File: src/rtl/alu_pipe.sv
// alu_pipe: handshaked, parameterised ALU sitting between issue and writeback.
//
// Accepts one operation per valid/ready transfer. ADD/SUB/SLT/AND/OR/XOR/SHIFT
// complete in one cycle. MUL runs an iterative shift-add engine, one multiplier
// bit per clock. Each result and its flags stay in an output register until the
// consumer takes them, so a stalled writeback never loses a result.
//
// Vectors are declared [0:WIDTH-1]: bit 0 is the MSB (sign bit).
//
// Ports:
//   clk        system clock, rising edge
//   reset      asynchronous, active-high
//   in_valid   operation offered this cycle
//   in_ready   block can accept an operation this cycle
//   op         opcode (ALU_* encodings below)
//   in1, in2   operands A and B
//   out_valid  result register holds an unconsumed result
//   out_ready  consumer accepts the result this cycle
//   out        result
//   zero       out == 0
//   carry      ADD carry-out / SUB borrow, 0 otherwise
//   overflow   signed overflow (ADD/SUB), non-zero high half (MUL), 0 otherwise

module alu_pipe #(
    parameter int unsigned WIDTH = 16,
    parameter int unsigned CNT_W = 5
) (
    input  logic             clk,
    input  logic             reset,
    input  logic             in_valid,
    output logic             in_ready,
    input  logic [2:0]       op,
    input  logic [0:WIDTH-1] in1,
    input  logic [0:WIDTH-1] in2,
    output logic             out_valid,
    input  logic             out_ready,
    output logic [0:WIDTH-1] out,
    output logic             zero,
    output logic             carry,
    output logic             overflow
);

    // Opcode encodings shared with the decode stage.
    localparam logic [2:0] ALU_ADD   = 3'd0;
    localparam logic [2:0] ALU_SUB   = 3'd1;
    localparam logic [2:0] ALU_SLT   = 3'd2;
    localparam logic [2:0] ALU_AND   = 3'd3;
    localparam logic [2:0] ALU_OR    = 3'd4;
    localparam logic [2:0] ALU_XOR   = 3'd5;
    localparam logic [2:0] ALU_SHIFT = 3'd6;
    localparam logic [2:0] ALU_MUL   = 3'd7;

    localparam logic [WIDTH:0]   SH_LIMIT  = (WIDTH+1)'(WIDTH);
    localparam logic [CNT_W-1:0] MUL_STEPS = CNT_W'(WIDTH);
    localparam logic [CNT_W-1:0] CNT_LAST  = CNT_W'(1);

    typedef enum logic [1:0] {
        StIdle,
        StMulBusy,
        StFull
    } state_e;

    state_e state_q, state_d;

    logic accept;
    logic consume;
    logic mul_done;

    // Multiply engine
    logic [2*WIDTH-1:0] mcand_q, mcand_d;
    logic [2*WIDTH-1:0] acc_q, acc_d;
    logic [2*WIDTH-1:0] acc_step;
    logic [0:WIDTH-1]   mplr_q, mplr_d;
    logic [CNT_W-1:0]   cnt_q, cnt_d;

    // Output register
    logic [0:WIDTH-1] out_q, out_d;
    logic             zero_q, zero_d;
    logic             carry_q, carry_d;
    logic             ovf_q, ovf_d;

    // Single-cycle datapath
    logic [WIDTH:0]        add_full;
    logic [WIDTH:0]        sub_full;
    logic signed [WIDTH:0] shamt_s;
    logic [WIDTH:0]        shmag;
    logic [0:WIDTH-1]      alu_res;
    logic                  alu_c;
    logic                  alu_v;

    //--------------------------------------------------------------------------
    // Handshake
    //--------------------------------------------------------------------------
    assign accept   = in_valid && in_ready;
    assign consume  = out_valid && out_ready;
    assign mul_done = (state_q == StMulBusy) && (cnt_q == CNT_LAST);

    //--------------------------------------------------------------------------
    // FSM: state register
    //--------------------------------------------------------------------------
    always_ff @(posedge clk or posedge reset) begin
        if (reset) begin
            state_q <= StIdle;
        end else begin
            state_q <= state_d;
        end
    end

    //--------------------------------------------------------------------------
    // FSM: next state
    //--------------------------------------------------------------------------
    always_comb begin
        state_d = state_q;
        unique case (state_q)
            StIdle: begin
                if (accept) begin
                    state_d = (op == ALU_MUL) ? StMulBusy : StFull;
                end
            end
            StMulBusy: begin
                if (mul_done) begin
                    state_d = StFull;
                end
            end
            StFull: begin
                // A new accept overrides the plain consume.
                if (accept) begin
                    state_d = (op == ALU_MUL) ? StMulBusy : StFull;
                end else if (consume) begin
                    state_d = StIdle;
                end
            end
            default: state_d = StIdle;
        endcase
    end

    //--------------------------------------------------------------------------
    // FSM: outputs
    //--------------------------------------------------------------------------
    always_comb begin
        in_ready  = (state_q == StIdle) || ((state_q == StFull) && out_ready);
        out_valid = (state_q == StFull);
    end

    //--------------------------------------------------------------------------
    // Single-cycle ALU
    //--------------------------------------------------------------------------
    always_comb begin
        add_full = {1'b0, in1} + {1'b0, in2};
        sub_full = {1'b0, in1} - {1'b0, in2};
        // in2 is a signed shift amount; widen by one bit so |most-negative| fits.
        shamt_s  = $signed({in2[0], in2});
        shmag    = shamt_s[WIDTH] ? $unsigned(-shamt_s) : $unsigned(shamt_s);

        alu_res = '0;
        alu_c   = 1'b0;
        alu_v   = 1'b0;
        case (op)
            ALU_ADD: begin
                alu_res = add_full[WIDTH-1:0];
                alu_c   = add_full[WIDTH];
                alu_v   = (in1[0] == in2[0]) && (add_full[WIDTH-1] != in1[0]);
            end
            ALU_SUB: begin
                alu_res = sub_full[WIDTH-1:0];
                alu_c   = sub_full[WIDTH];  // borrow: in1 < in2 unsigned
                alu_v   = (in1[0] != in2[0]) && (sub_full[WIDTH-1] != in1[0]);
            end
            ALU_SLT: begin
                alu_res = {{(WIDTH-1){1'b0}}, ($signed(in1) < $signed(in2))};
            end
            ALU_AND: alu_res = in1 & in2;
            ALU_OR:  alu_res = in1 | in2;
            ALU_XOR: alu_res = in1 ^ in2;
            ALU_SHIFT: begin
                if (shmag >= SH_LIMIT) begin
                    alu_res = '0;
                end else if (shamt_s[WIDTH]) begin
                    alu_res = in1 >> shmag;
                end else begin
                    alu_res = in1 << shmag;
                end
            end
            default: alu_res = '0;  // MUL is handled by the iterative engine
        endcase
    end

    //--------------------------------------------------------------------------
    // Datapath next state
    //--------------------------------------------------------------------------
    assign acc_step = acc_q + (mplr_q[WIDTH-1] ? mcand_q : '0);

    always_comb begin
        mcand_d = mcand_q;
        mplr_d  = mplr_q;
        acc_d   = acc_q;
        cnt_d   = cnt_q;
        out_d   = out_q;
        zero_d  = zero_q;
        carry_d = carry_q;
        ovf_d   = ovf_q;

        if (accept) begin
            if (op == ALU_MUL) begin
                // Output register keeps its old contents; out_valid drops via state.
                mcand_d = {{WIDTH{1'b0}}, in1};
                mplr_d  = in2;
                acc_d   = '0;
                cnt_d   = MUL_STEPS;
            end else begin
                out_d   = alu_res;
                zero_d  = (alu_res == '0);
                carry_d = alu_c;
                ovf_d   = alu_v;
            end
        end else if (state_q == StMulBusy) begin
            acc_d   = acc_step;
            mcand_d = mcand_q << 1;
            mplr_d  = mplr_q >> 1;
            cnt_d   = cnt_q - CNT_LAST;
            if (cnt_q == CNT_LAST) begin
                out_d   = acc_step[WIDTH-1:0];
                zero_d  = (acc_step[WIDTH-1:0] == '0);
                carry_d = 1'b0;
                ovf_d   = |acc_step[2*WIDTH-1:WIDTH];
            end
        end
    end

    //--------------------------------------------------------------------------
    // Datapath registers
    //--------------------------------------------------------------------------
    always_ff @(posedge clk or posedge reset) begin
        if (reset) begin
            mcand_q <= '0;
            mplr_q  <= '0;
            acc_q   <= '0;
            cnt_q   <= '0;
            out_q   <= '0;
            zero_q  <= 1'b0;
            carry_q <= 1'b0;
            ovf_q   <= 1'b0;
        end else begin
            mcand_q <= mcand_d;
            mplr_q  <= mplr_d;
            acc_q   <= acc_d;
            cnt_q   <= cnt_d;
            out_q   <= out_d;
            zero_q  <= zero_d;
            carry_q <= carry_d;
            ovf_q   <= ovf_d;
        end
    end

    assign out      = out_q;
    assign zero     = zero_q;
    assign carry    = carry_q;
    assign overflow = ovf_q;

endmodule

File: config.mk
export PLATFORM = ihp-sg13g2
export DESIGN_NAME = alu_pipe
export DESIGN_NICKNAME = d
export VERILOG_FILES = /design/src/rtl/alu_pipe.sv
export SDC_FILE = /design/constraint.sdc
export NUM_CORES = 1
export LEC_CHECK = 0
export ABC_AREA = 1
export BUFFER_PORTS_ARGS = -buffer_cell sg13g2_buf_2
export CAP_MARGIN = 20
export CORE_MARGIN = 20
export CORE_UTILIZATION = 65
export CTS_CLUSTER_DIAMETER = 30
export DETAILED_ROUTE_END_ITERATION = 7
export PLACE_DENSITY_LB_ADDON = 0.05
export SYNTH_ARGS = -nofsm -noshare
export SYNTH_HDL_FRONTEND = slang
export SYNTH_SLANG_ARGS = --single-unit
File: constraint.sdc
create_clock -name clk -period 7.6 [get_ports clk]
set_input_delay 0.38 -clock clk [delete_from_list [all_inputs] [get_ports clk]]
set_output_delay 0.38 -clock clk [all_outputs]
set_load 0.01 [all_outputs]
### After elaboration in Yosys (flattened, before gate mapping)

Cells that the tools add are included.

* $add $sub $neg: 5
* magnitude comparators: 2
* eq/ne operators: 19
* shift operators: 2
* muxes and demuxes: 41
* bitwise gates (word level): 3
* reduce and logical (&&, ||, !) cells: 16

Operator list (count)
* $mux W32: 7
* $mux W16: 9
* $pmux W16 S7: 1
* $add A32 B32 Y32: 1
* $logic_not A16 Y1: 2
* $add A16 B16 Y17: 1
* $ge A17 B5 Y1 const B: 1
* $mux W17: 1
* $neg A16 Y17: 1
* $shl A16 B17 Y16: 1
* $shr A16 B17 Y16: 1
* $sub A16 B16 Y17: 1
* $and A16 B16 Y16: 1
* $lt A16 B16 Y1: 1
* $or A16 B16 Y16: 1
* $reduce_or A16 Y1: 1
* $xor A16 B16 Y16: 1
* $mux W5: 3
* $eq A3 B3 Y1 const B: 4
* $mux W1: 12
* $mux W2: 5
* $eq A3 B2 Y1 const B: 2
* $ne A2 B2 Y1 const B: 3
* $pmux W2 S3: 1
* 17 further kinds: 26

* register bits after elaboration: 106
* input port bits: 39
* output and inout port bits: 21
* word-level logic and storage cells: 97

### Depth between registers and ports, before layout

Gate-level depths: netlist of run 1.

* word-level depth: 9
* gate-level depth with buffers: 36
* depth with buffers taken out: 35

### Worst setup path after synthesis of run 1

Ideal clock, no wire load.

* path kind: in2reg
* start: input in2[14] in the netlist's numbering
* end: register ovf_q, in the netlist overflow
* arrival time: 2.479 ns
* data required time: 7.479 ns
* setup slack: 5.001 ns
* stages on the path: 34
* path buffers: 2
* cells stage by stage: buf_8 > inv_4 > nand2_2 > nand2_2 > o21ai_1 > o21ai_1 > nand2_2 > o21ai_1 > nand2_2 > o21ai_1 > nand2_2 > o21ai_1 > nand2_2 > o21ai_1 > nand2_2 > o21ai_1 > nand2_2 > o21ai_1 > nand2_2 > nand2_2 > a21oi_2 > nor2_2 > a21oi_2 > nand2b_2 > o21ai_1 > nand3_1 > buf_4 > nand3_1 > nand2_2 > nand2_1 > nand3_1 > nand2_1 > nand2_2 > a21oi_2

* word-level cells in the longest chain between the ends: 6
* elaborated cells between the ends (all ways): 9

Ends and longest elaborated chain
* from (decl): RTL line 34 `input logic [0:WIDTH-1] in2,`
* $sub A16 B16 Y17 or $add A16 B16 Y17 (tied branches): RTL line 150, 149
* $ne A1 B1 Y1, on equally long branches: RTL line 167, 162
* $logic_and A1 B1 Y1, on equally long branches: RTL line 167, 162
* $pmux W1 S2 (*): RTL line 158 `case (op)`
* $mux W1 (*): RTL line 204 `if (op == ALU_MUL) begin`
* $mux W1 (*): RTL line 203 `if (accept) begin`
* to (signal assigned): RTL line 251 `ovf_q <= ovf_d;`
* to (decl): RTL line 80 `logic ovf_q, ovf_d;`

Every way passes the cells marked *; elsewhere a longest branch is shown, timed or not. The select of a mux whose other input is x is not followed.
A chain may end at the register's enable or synchronous reset.

### Worst setup path in the final report of run 1

* start: register mplr_q[15] in the netlist's numbering
* end: register ovf_q, in the netlist overflow

* word-level cells in the longest chain between the ends: 6

Ends and longest elaborated chain
* from (decl): RTL line 73 `logic [0:WIDTH-1] mplr_q, mplr_d;`
* from (signal assigned): RTL line 245 `mplr_q <= mplr_d;`
* $mux W32: RTL line 191 `assign acc_step = acc_q + (mplr_q[WIDTH-1] ? mcand_q : '0);`
* $add A32 B32 Y32: RTL line 191
* $reduce_or A16 Y1: RTL line 225 `ovf_d = |acc_step[2*WIDTH-1:WIDTH];`
* $mux W1: RTL line 221 `if (cnt_q == CNT_LAST) begin`
* $mux W1: RTL line 216 `end else if (state_q == StMulBusy) begin`
* $mux W1: RTL line 203

Every way passes these cells. The select of a mux whose other input is x is not followed.

==> results.py, run 1 <==
metrics = {
    "outcome": {
        "status": "finished with violations",
        "violations": "fanout limit",
    },
    "finish": {
        "final_nets": 1624,
        "insertedDiodeCount": 0,
        "fillers": 1288,
        "drive_above_1_share_pct": 9.062,
        "area_growth_syn_to_layout_pct": 7.846,
        "final_common_cell": "nand2_1",
        "fin_util_pct": 72.87,
        "mostFrequentLayoutCells": "nand2_1 (314), inv_1 (190), o21ai_1 (179)",
    },
    "clock_tree": {
        "cts-root-buf": "buf_8",
        "cts_tree": "built",
        "cts_max_level": 4,
        "cts.sinks": 106,
        "clk_pin_slew_ns": 0.03,
        "cts_hold_buf": 0,
        "cts_buffer_depth": 2,
        "clock_latency_ns": 0.30,
        "cts_resized": 0,
        "numCtsBuffers": 17,
        "cts_setup_buffers": 0,
    },
    "synthesis": {
        "ys_seq_elements": 106,
        "yosys.area_share.simple_pct": 37.01,
        "netlist_instances": 1493,
        "ys_warn_count": 1,
        "syn_avg_cell_area_um2": 11.24,
        "synth_xor_xnor_area_share_pct": 2.334,
        "synth_comb_area_leader": "simple AND/OR/NAND/NOR gates",
        "ys_seq_area_share_pct": 30.93,
        "netlist_area_um2": 16790,
        "synth-compound-area-share_pct": 19.03,
        "synthesis.nets": 1532,
        "post_synth_mux_area_share_pct": 0.4323,
        "synth.distinct_cells": 32,
    },
    "pwr": {
        "clock_power_share_pct": 19.9,
        "power.switching_uw": 744.0,
        "power_frac_seq_pct": 48.6,
        "irDropWorstVdd_mv": 4.220,
        "p_leak_uw": 0.5055,
        "p_per_area_nw_per_um2": 133.4,
        "p_sw_share_pct": 30.82,
        "p_int_uw": 1670,
        "power_frac_comb_pct": 31.5,
    },
    "global_routing": {
        "antenna_found_initial": 0,
        "grt_start_max_net_pins": 17,
        "grt_pass1_vias": 9706,
        "overflow": 0,
        "track_usage_pct": 13.51,
        "grt_first_pass_wirelength_mm": 62.73,
    },
    "job": {
        "max_cap_viol_count": 0,
    },
    "worst_setup_path": {
        "critical_path_required_ns": 7.78,
        "cp-start-kind": "flip-flop",
        "cp_max_fo": 8,
        "end_kind": "flip-flop",
        "crit_start": "mplr_q[15]",
        "cp-endpoint": "overflow",
        "worstSetupPathType": "flip-flop to flip-flop",
        "ff2ff_setup_slack_ns": 4.32,
        "timing.rr.end": "overflow",
        "cp_common_cell": "nand2_2",
        "reg2reg_depth": 35,
        "rr_startpoint": "mplr_q[15]",
        "crit_family": "simple AND/OR/NAND/NOR gates",
        "cp.depth": 35,
        "critPathMaxStageDelay_ns": 0.26,
        "crit_buf_inv": 4,
        "cp_slowest_cell": "dfrbpq_1",
        "cp.arrival_ns": 3.46,
    },
    "floorplan": {
        "die_y_um": 200.7,
        "die_w_um": 200.7,
        "core_um2": 24850,
        "dieArea_um2": 40290,
        "start_util_pct": 67.57,
        "taps": 0,
        "row_count": 41,
        "pin_count": 60,
    },
    "route": {
        "metal2Wirelength_mm": 19.59,
        "ant_nets": 0,
        "wl_metal4_mm": 4.751,
        "wl_mm": 40.35,
        "post_drt_wl_per_cell_um": 25.39,
        "drt_pre_antenna_iters": 5,
        "drcViolationCount": 0,
        "drt-vias-per-instance": 6.539,
        "routed-via-count": 10390,
        "dr_wl_metal3_mm": 15.96,
        "detail_route.iter0.violations": 969,
    },
    "timing": {
        "fin_crit_ns": 3.280,
        "slew_violations": 0,
        "fmax_mhz": 304.9,
        "skew_ns": 0.01303,
        "finalHoldViolations": 0,
        "drv_fanout": 1,
        "setup_viol": 0,
        "slew_headroom_pct": 76.35,
        "worst_pin_slew_ns": 0.5930,
        "fin_tns_setup_ns": 0,
        "timing.final.crit_share_pct": 43.15,
        "rsz0062_at_grt": "false",
    },
    "place": {
        "port-buffer-count": 59,
        "dp_hpwl_mm": 32.87,
        "gp_congestion": 0.5438,
    },
    "hold_path": {
        "hold_path_class": "flip-flop to flip-flop",
    },
}
[metrics by stage]
step	power [uW]	hold slack (ns)	setup slack, ns	area, um^2	instances
CTS	2408	0.2754	4.431	18110	1589
global placement	1900	0.2775	4.296	17320	1566
detailed placement	1921	0.2805	4.218	17320	1566
floorplan	1704	0.2675	5.001	16790	1493
finish	2414	0.2876	4.320	18110	1589
global route	2550	0.2809	3.895	18110	1589
[routing by layer]
metal | share of wire, % | global-route usage, %
Metal4 | 12 | 2.244
Metal3 | 40 | 19.06
Metal2 | 49 | 34.73
Metal5 | 0.13 | 0
[synth_stat cells (all sizes together)]
cell	instances	area [um^2]
a21o	13	165.1
a21oi	113	1080
a221oi	15	217.7
a22oi	10	108.5
and2	9	81.65
and3	7	88.91
buf	83	704.0
dfrbpq	106	5193
inv	186	1020
mux2	4	72.58
nand2	366	2845
nand2b	35	328.4
nand3	104	943.5
nand3b	4	50.80
nand4	10	108.9
nor2	152	1110
nor2b	19	172.4
nor3	39	353.8
nor4	11	119.8
o21ai	179	1624
or2	1	9.072
xnor2	20	290.3
xor2	7	101.6
[worst min-delay path by stage]
stage	start	endpoint	slack, ns	depth (start not counted)
after floorplan	acc_q[28]	acc_q[28]	0.27	2
after global placement	mcand_q[3]	mcand_q[3]	0.28	2
after detailed placement	mcand_q[6]	mcand_q[6]	0.28	2
after CTS	out_ready	state_q[1]	0.28	4
after global routing	out_ready	state_q[1]	0.28	4
final	mcand_q[6]	mcand_q[6]	0.29	2
[flip-flops by register name, summed over array words and instances (netlist names)]
name,count
acc_q,32
mcand_q,32
mplr_q,16
out,16
cnt_q,5
state_q,2
carry,1
overflow,1
zero,1
[power by group through the flow]
stage | clock network (uW) | logic (uW) | registers [uW]
after floorplan | 0 | 541 | 1160
after global placement | 0 | 726 | 1170
after detailed placement | 0 | 742 | 1180
after CTS | 484 | 751 | 1170
after global routing | 506 | 853 | 1190
final | 480 | 761 | 1170
[worst reg2reg max path: cells and delay by family, from the launching register on]
family	cells	stage delay (ns)
simple gates	29	2.18
buf+inv	4	0.60
flops	1	0.26
xor+xnor	1	0.09
compound gates	1	0.05
[cell type report]
class / count / area, um^2 / share of cell area [%]
clock buffers: 17 / 749.3 / 4.139
clock inverters: 6 / 32.66 / 0.1804
inverters: 186 / 1020 / 5.632
multi-input cells: 1118 / 9872 / 54.52
flip-flops and latches: 106 / 5193 / 28.68
repair buffers: 156 / 1239 / 6.844
[logic make-up (layout without fill, tap and decap cells)]
kind of cell,after synthesis,in the layout
compound gates,330,330
simple gates,757,757
mux,4,4
xor+xnor,27,27
buf+inv,269,365
flops,106,106
Power figures use the tool's default switching activity.
==> run 2, diff against run 1 <==
- ABC_AREA: 1 -> 0
- CORE_UTILIZATION: 65 -> 58
- clock period: 7.6 -> 2.93 ns (I/O delays scaled with it)
==> run 2 against run 1 <==
Compared with the run above: critical path type unchanged; total power rose to 3.2 times the previous value; utilization fell by 12 points; sequential power rose to 2.8 times the previous value; the flow still finishes with violations (fanout limit).
==> results.py, run 2 <==
metrics = {
    "global_routing": {
        "antenna_found_initial": 0,
        "grt_pass1_vias": 12290,
        "grt_first_pass_wirelength_mm": 81.56,
        "overflow": 0,
        "grt_start_max_net_pins": 17,
        "track_usage_pct": 12.45,
    },
    "worst_setup_path": {
        "critPathMaxStageDelay_ns": 0.29,
        "cp_max_fo": 8,
        "reg2reg_depth": 16,
        "crit_family": "compound AO/OA/AOI/OAI gates",
        "cp.depth": 16,
        "cp_common_cell": "o21ai_1",
        "cp.arrival_ns": 2.88,
        "end_kind": "flip-flop",
        "cp_slowest_cell": "dfrbpq_1",
        "ff2ff_setup_slack_ns": 0.22,
        "path_cells": "buf_2 > buf_2 > o21ai_1 > a22oi_1 > o21ai_1 > a221oi_1 > nand2_1 > o21ai_1 > a21o_2 > nand3_1 > and4_2 > or4_1 > or2_1 > a221oi_1 > a21o_1 > a22oi_1",
        "cp-start-kind": "flip-flop",
        "critical_path_required_ns": 3.10,
        "worstSetupPathType": "flip-flop to flip-flop",
        "crit_buf_inv": 2,
    },
    "timing": {
        "finalHoldViolations": 0,
        "slew_violations": 0,
        "setup_viol": 0,
        "worst_pin_slew_ns": 0.4748,
        "drv_fanout": 1,
        "slew_headroom_pct": 81.07,
        "fmax_mhz": 369.6,
        "rsz0062_at_grt": "false",
        "skew_ns": 0.01495,
        "fin_tns_setup_ns": 0,
        "timing.final.crit_share_pct": 92.35,
        "fin_crit_ns": 2.706,
        "setup_ws_ns": 0.2241,
    },
    "synthesis": {
        "synth_commonest_cells": "o21ai_1 (233), nand2_1 (159), buf_1 (146)",
        "ys_warn_count": 1,
        "yosys.area_share.simple_pct": 25.94,
        "syn_avg_cell_area_um2": 12.38,
        "synth_comb_area_leader": "simple AND/OR/NAND/NOR gates",
        "synth-compound-area-share_pct": 24.70,
        "synth.distinct_cells": 46,
        "netlist_area_um2": 22120,
        "synth_xor_xnor_area_share_pct": 5.512,
        "synth_top_area_share_pct": 23.47,
        "netlist_instances": 1787,
        "synthesis.nets": 1826,
        "synth-main-ff-cell": "dfrbpq_1",
        "yosysMostFrequentCell": "o21ai_1",
        "synth_largest_area_cell": "dfrbpq_1",
        "ys_seq_area_share_pct": 23.47,
        "ys_seq_elements": 106,
        "ys_top_cells_by_area": "dfrbpq_1 (23%), o21ai_1 (9.6%), a21oi_1 (5.7%), nand2_1 (5.2%), buf_1 (4.8%)",
        "post_synth_mux_area_share_pct": 5.864,
    },
    "route": {
        "detail_route.iter0.violations": 989,
        "routed-via-count": 12862,
        "ant_nets": 0,
        "wl_mm": 52.24,
        "drcViolationCount": 0,
        "drt_pre_antenna_iters": 4,
        "drt-vias-per-instance": 7.028,
        "post_drt_wl_per_cell_um": 28.55,
    },
    "place": {
        "gp_congestion": 0.5245,
        "placedCellCount": 1801,
        "place_ws_ns": 0.1606,
        "port-buffer-count": 59,
        "dp_hpwl_mm": 42.04,
    },
    "clock_tree": {
        "cts-root-buf": "buf_8",
        "clock_latency_ns": 0.31,
        "cts.sinks": 106,
        "cts_tree": "built",
        "cts_buffer_depth": 2,
        "cts_max_level": 4,
        "clk_pin_slew_ns": 0.03,
        "numCtsBuffers": 17,
    },
    "outcome": {
        "violations": "fanout limit",
        "status": "finished with violations",
    },
    "floorplan": {
        "taps": 0,
        "row_count": 50,
        "pin_count": 60,
        "die_w_um": 235.3,
        "dieArea_um2": 55370,
        "start_util_pct": 60.07,
        "die_y_um": 235.3,
        "core_um2": 36830,
    },
    "pwr": {
        "irDropWorstVdd_mv": 6.090,
        "p_per_area_nw_per_um2": 346.9,
        "p_leak_uw": 0.9972,
        "total_power_uw": 7742,
    },
    "job": {
        "max_cap_viol_count": 0,
    },
    "finish": {
        "final_common_cell": "o21ai_1",
        "insertedDiodeCount": 0,
        "largestRegisters": "acc_q: 32 flops, mcand_q: 32 flops",
        "final_nets": 1865,
        "mostFrequentLayoutCells": "o21ai_1 (233), buf_1 (199), nand2_1 (159)",
        "fin_cells": 1830,
        "drive_above_1_share_pct": 6.284,
        "area_growth_syn_to_layout_pct": 0.8692,
    },
    "hold_path": {
        "hold_path_class": "input pin to flip-flop",
        "whs_path_depth": 3,
    },
}
-- run 2: final cells by class --
class                   count  area (um^2)
clock inverters             6        32.66
repair buffers            268         2085
clock buffers              17        749.3
flip-flops and latches    106         5193
multi-input cells        1339        13730
fillers                  2131        14520
inverters                  94        524.4
-- run 2: worst min-delay path, stage by stage --
cell and delay [ns]:
buf_2 0.06, a22oi_1 0.06, o21ai_1 0.04
-- run 2: where the power goes --
part	total, uW	switching, uW	internal, uW
Clock	1280	453	825
Combinational	3230	1960	1260
Sequential	3240	430	2810
-- run 2: final timing paths --
| path | start | end |
|---|---|---|
| hold reg to reg | out[5] | out[5] |
| setup / recovery | mplr_q[15] | overflow |
| hold / removal | in2[5] | mplr_q[5] |
| min in group asynchronous | reset | mcand_q[10] |
| max in group asynchronous | reset | mcand_q[2] |
| setup reg to reg | mplr_q[15] | overflow |
-- run 2: logic make-up after synthesis --
family                 Yosys count
flip-flops                     106
multiplexers                    56
XOR/XNOR                        84
AND/OR/NAND/NOR                657
AO/OA/AOI/OAI                  542
buffers and inverters          342
-- run 2: routing by layer --
metal | GRT usage (%) | routed length [um] | part of all wire, % | up-vias
Metal2 | 29.69 | 24470 | 47 | 5967
Metal5 | 0 | 88 | 0.17 | -
Metal4 | 0.4116 | 3339 | 6.4 | 21
Metal3 | 20.65 | 24340 | 47 | 553
Metal1 | - | - | - | 6321
-- run 2: through the flow --
stage          instance area, um^2  hold WS, ns  util, %
2_1_floorplan                22120       0.2672        -
3_3_place_gp                 21480       0.2717    58.32
3_5_place_dp                 21480       0.2756    58.32
4_1_cts                      22260      0.04993    60.44
5_1_grt                      22320      0.06381    60.59
6_report                     22320      0.07253    60.59
-- run 2: what timing repair did --
action                                  in CTS  in global routing
hold buffers                                 0                  0
gates resized for setup                      0                  1
endpoints found under the setup margin       0                  3
setup buffers                                0                  6
hold endpoints to repair                     0                  0
==> run 3, diff against run 2 <==
- CORE_UTILIZATION: 58 -> 59
- CTS_BUF_LIST: default -> sg13g2_buf_4
==> run 3 against run 2 <==
Compared with the run above: the run still ends with fanout limit unresolved; clock-buffer cell count did not move; non-clock buffer count grew 3; sequential share of layout area increased by 0.53 points; clock skew decreased by 0.0027 ns; sequential cell count stayed put; die area down 1.4%; global-route usage down 0.17 points; utilization is 0.91 points lower; fmax is 1.1% higher; largest power group unchanged; highest routed layer unchanged.
==> results.py, run 3 (synthesis gave the netlist of run 2 again) <==
metrics = {
    "timing": {
        "fin_crit_ns": 2.676,
        "rsz0062_at_grt": "false",
        "slew_violations": 0,
        "timing.final.crit_share_pct": 91.34,
        "setup_viol": 0,
        "fin_tns_setup_ns": 0,
        "worst_pin_slew_ns": 0.5959,
        "finalHoldViolations": 0,
        "drv_fanout": 1,
        "skew_ns": 0.01222,
        "setup_ws_ns": 0.2537,
        "fmax_mhz": 373.7,
        "slew_headroom_pct": 76.24,
    },
    "route": {
        "routed-via-count": 12856,
        "wl_metal4_mm": 3.529,
        "dr_wl_metal3_mm": 23.58,
        "post_drt_wl_per_cell_um": 28.08,
        "drt_pre_antenna_iters": 5,
        "ant_nets": 0,
        "detail_route.iter0.violations": 894,
        "metal2Wirelength_mm": 24.25,
        "drcViolationCount": 0,
        "drt-vias-per-instance": 7.014,
        "wl_mm": 51.47,
    },
    "place": {
        "dp_hpwl_mm": 41.79,
        "port-buffer-count": 59,
        "place_ws_ns": 0.1452,
        "placedCellCount": 1808,
        "gp_congestion": 0.5110,
    },
    "pwr": {
        "p_sw_share_pct": 38.96,
        "p_int_uw": 4257,
        "power_frac_comb_pct": 45.8,
        "p_per_area_nw_per_um2": 319.7,
        "clock_power_share_pct": 8.0,
        "power_frac_seq_pct": 46.2,
        "p_leak_uw": 0.9937,
        "irDropWorstVdd_mv": 6.338,
        "power.switching_uw": 2718,
    },
    "worst_setup_path": {
        "cp_max_fo": 8,
        "cp-start-kind": "flip-flop",
        "end_kind": "flip-flop",
        "cp.arrival_ns": 2.87,
        "worstSetupPathType": "flip-flop to flip-flop",
        "critical_path_required_ns": 3.13,
    },
    "global_routing": {
        "grt_first_pass_wirelength_mm": 79.92,
        "overflow": 0,
        "antenna_found_initial": 0,
        "track_usage_pct": 12.28,
        "grt_pass1_vias": 12201,
        "grt_start_max_net_pins": 17,
    },
    "floorplan": {
        "core_um2": 36560,
        "row_count": 50,
        "taps": 0,
        "start_util_pct": 60.52,
        "die_w_um": 233.7,
        "die_y_um": 233.7,
        "pin_count": 60,
        "dieArea_um2": 54590,
    },
    "clock_tree": {
        "cts.sinks": 106,
        "cts_buffer_depth": 2,
        "clock_latency_ns": 0.31,
        "cts_max_level": 4,
        "clk_pin_slew_ns": 0.06,
        "numCtsBuffers": 17,
        "cts-root-buf": "buf_4",
        "cts_tree": "built",
    },
    "finish": {
        "area_growth_syn_to_layout_pct": -1.378,
        "final_common_cell": "o21ai_1",
        "largestRegisters": "acc_q: 32 flops, mcand_q: 32 flops",
        "drive_above_1_share_pct": 6.219,
        "insertedDiodeCount": 0,
        "fillers": 2150,
        "fin_cells": 1833,
        "final_nets": 1868,
        "mostFrequentLayoutCells": "o21ai_1 (233), buf_1 (203), nand2_1 (159)",
        "multi_input_area_um2": 13730,
        "register_area_um2": 5193,
    },
    "job": {
        "max_cap_viol_count": 0,
    },
    "outcome": {
        "violations": "fanout limit",
        "status": "finished with violations",
    },
    "hold_path": {
        "hold_path_class": "input pin to flip-flop",
    },
}
==> run 3: cell count changes in the layout (fill, tap and decap cells not counted), sizes merged <==
cell / previous run / this run
buf: 285 / 288
==> run 3: power groups by stage <==
stage | sequential, uW | clock, uW | combinational (uW)
final | 3220 | 561 | 3190
after global routing | 3280 | 622 | 3530
after CTS | 3220 | 571 | 3150
after detailed placement | 3250 | 0 | 3130
after global placement | 3240 | 0 | 3070
after floorplan | 2980 | 0 | 3000
==> run 3: through the flow <==
| step | hold WS [ns] | area [um^2] | util, % | power [uW] |
|---|---|---|---|---|
| finish | 0.05838 | 21820 | 59.68 | 6976 |
| global route | 0.03335 | 21820 | 59.68 | 7433 |
| CTS | 0.03289 | 21790 | 59.61 | 6936 |
| detailed placement | 0.2766 | 21510 | 58.84 | 6379 |
| global placement | 0.2714 | 21510 | 58.84 | 6316 |
| floorplan | 0.2672 | 22120 | - | 5977 |
==> run 3: worst max-delay path, cell delays in order (launching register included) <==
cell and delay, ns:
dfrbpq_1 0.25, buf_2 0.16, buf_2 0.15, o21ai_1 0.07, nand3_1 0.06, nand3_1 0.15, and4_2 0.15, a221oi_1 0.22
o21ai_1 0.08, buf_2 0.11, a21o_2 0.14, a22oi_1 0.17, o21ai_1 0.14, o21ai_1 0.22, a22oi_1 0.15, a221oi_1 0.16
a21o_1 0.13, a22oi_1 0.04
==> run 3: area by class of cell <==
cell class	count	share of cell area, %
multi-input combinational	1339	62.94
sequential	106	23.80
inverter	94	2.403
timing repair buffer	271	9.579
clock inverter	6	0.1497
clock buffer	17	1.131
==> run 3: path summary, 6_finish.rpt <==
kind                                 start         end  slack, ns  depth (start not counted)
worst max-delay path            mplr_q[15]    overflow       0.25                         17
worst min-delay path                in2[5]   mplr_q[5]       0.06                          3
max in group asynchronous            reset  mplr_q[11]       1.99                          5
worst max register to register  mplr_q[15]    overflow       0.25                         17
min in group asynchronous            reset   acc_q[27]       0.25                          2
worst min register to register      out[6]      out[6]       0.29                          2
==> run 3: metal layers <==
metal	track usage (%)	part of all wire (%)
Metal2	29.44	47
Metal3	20.08	46
Metal4	0.6328	6.9
Metal5	0	0.22
==> run 3: repair_timing <==
item,CTS,global route
endpoints found under the setup margin,0,1
setup buffers,0,2
resized for setup,0,1
hold buffers,0,0
endpoints found under the hold margin,0,0
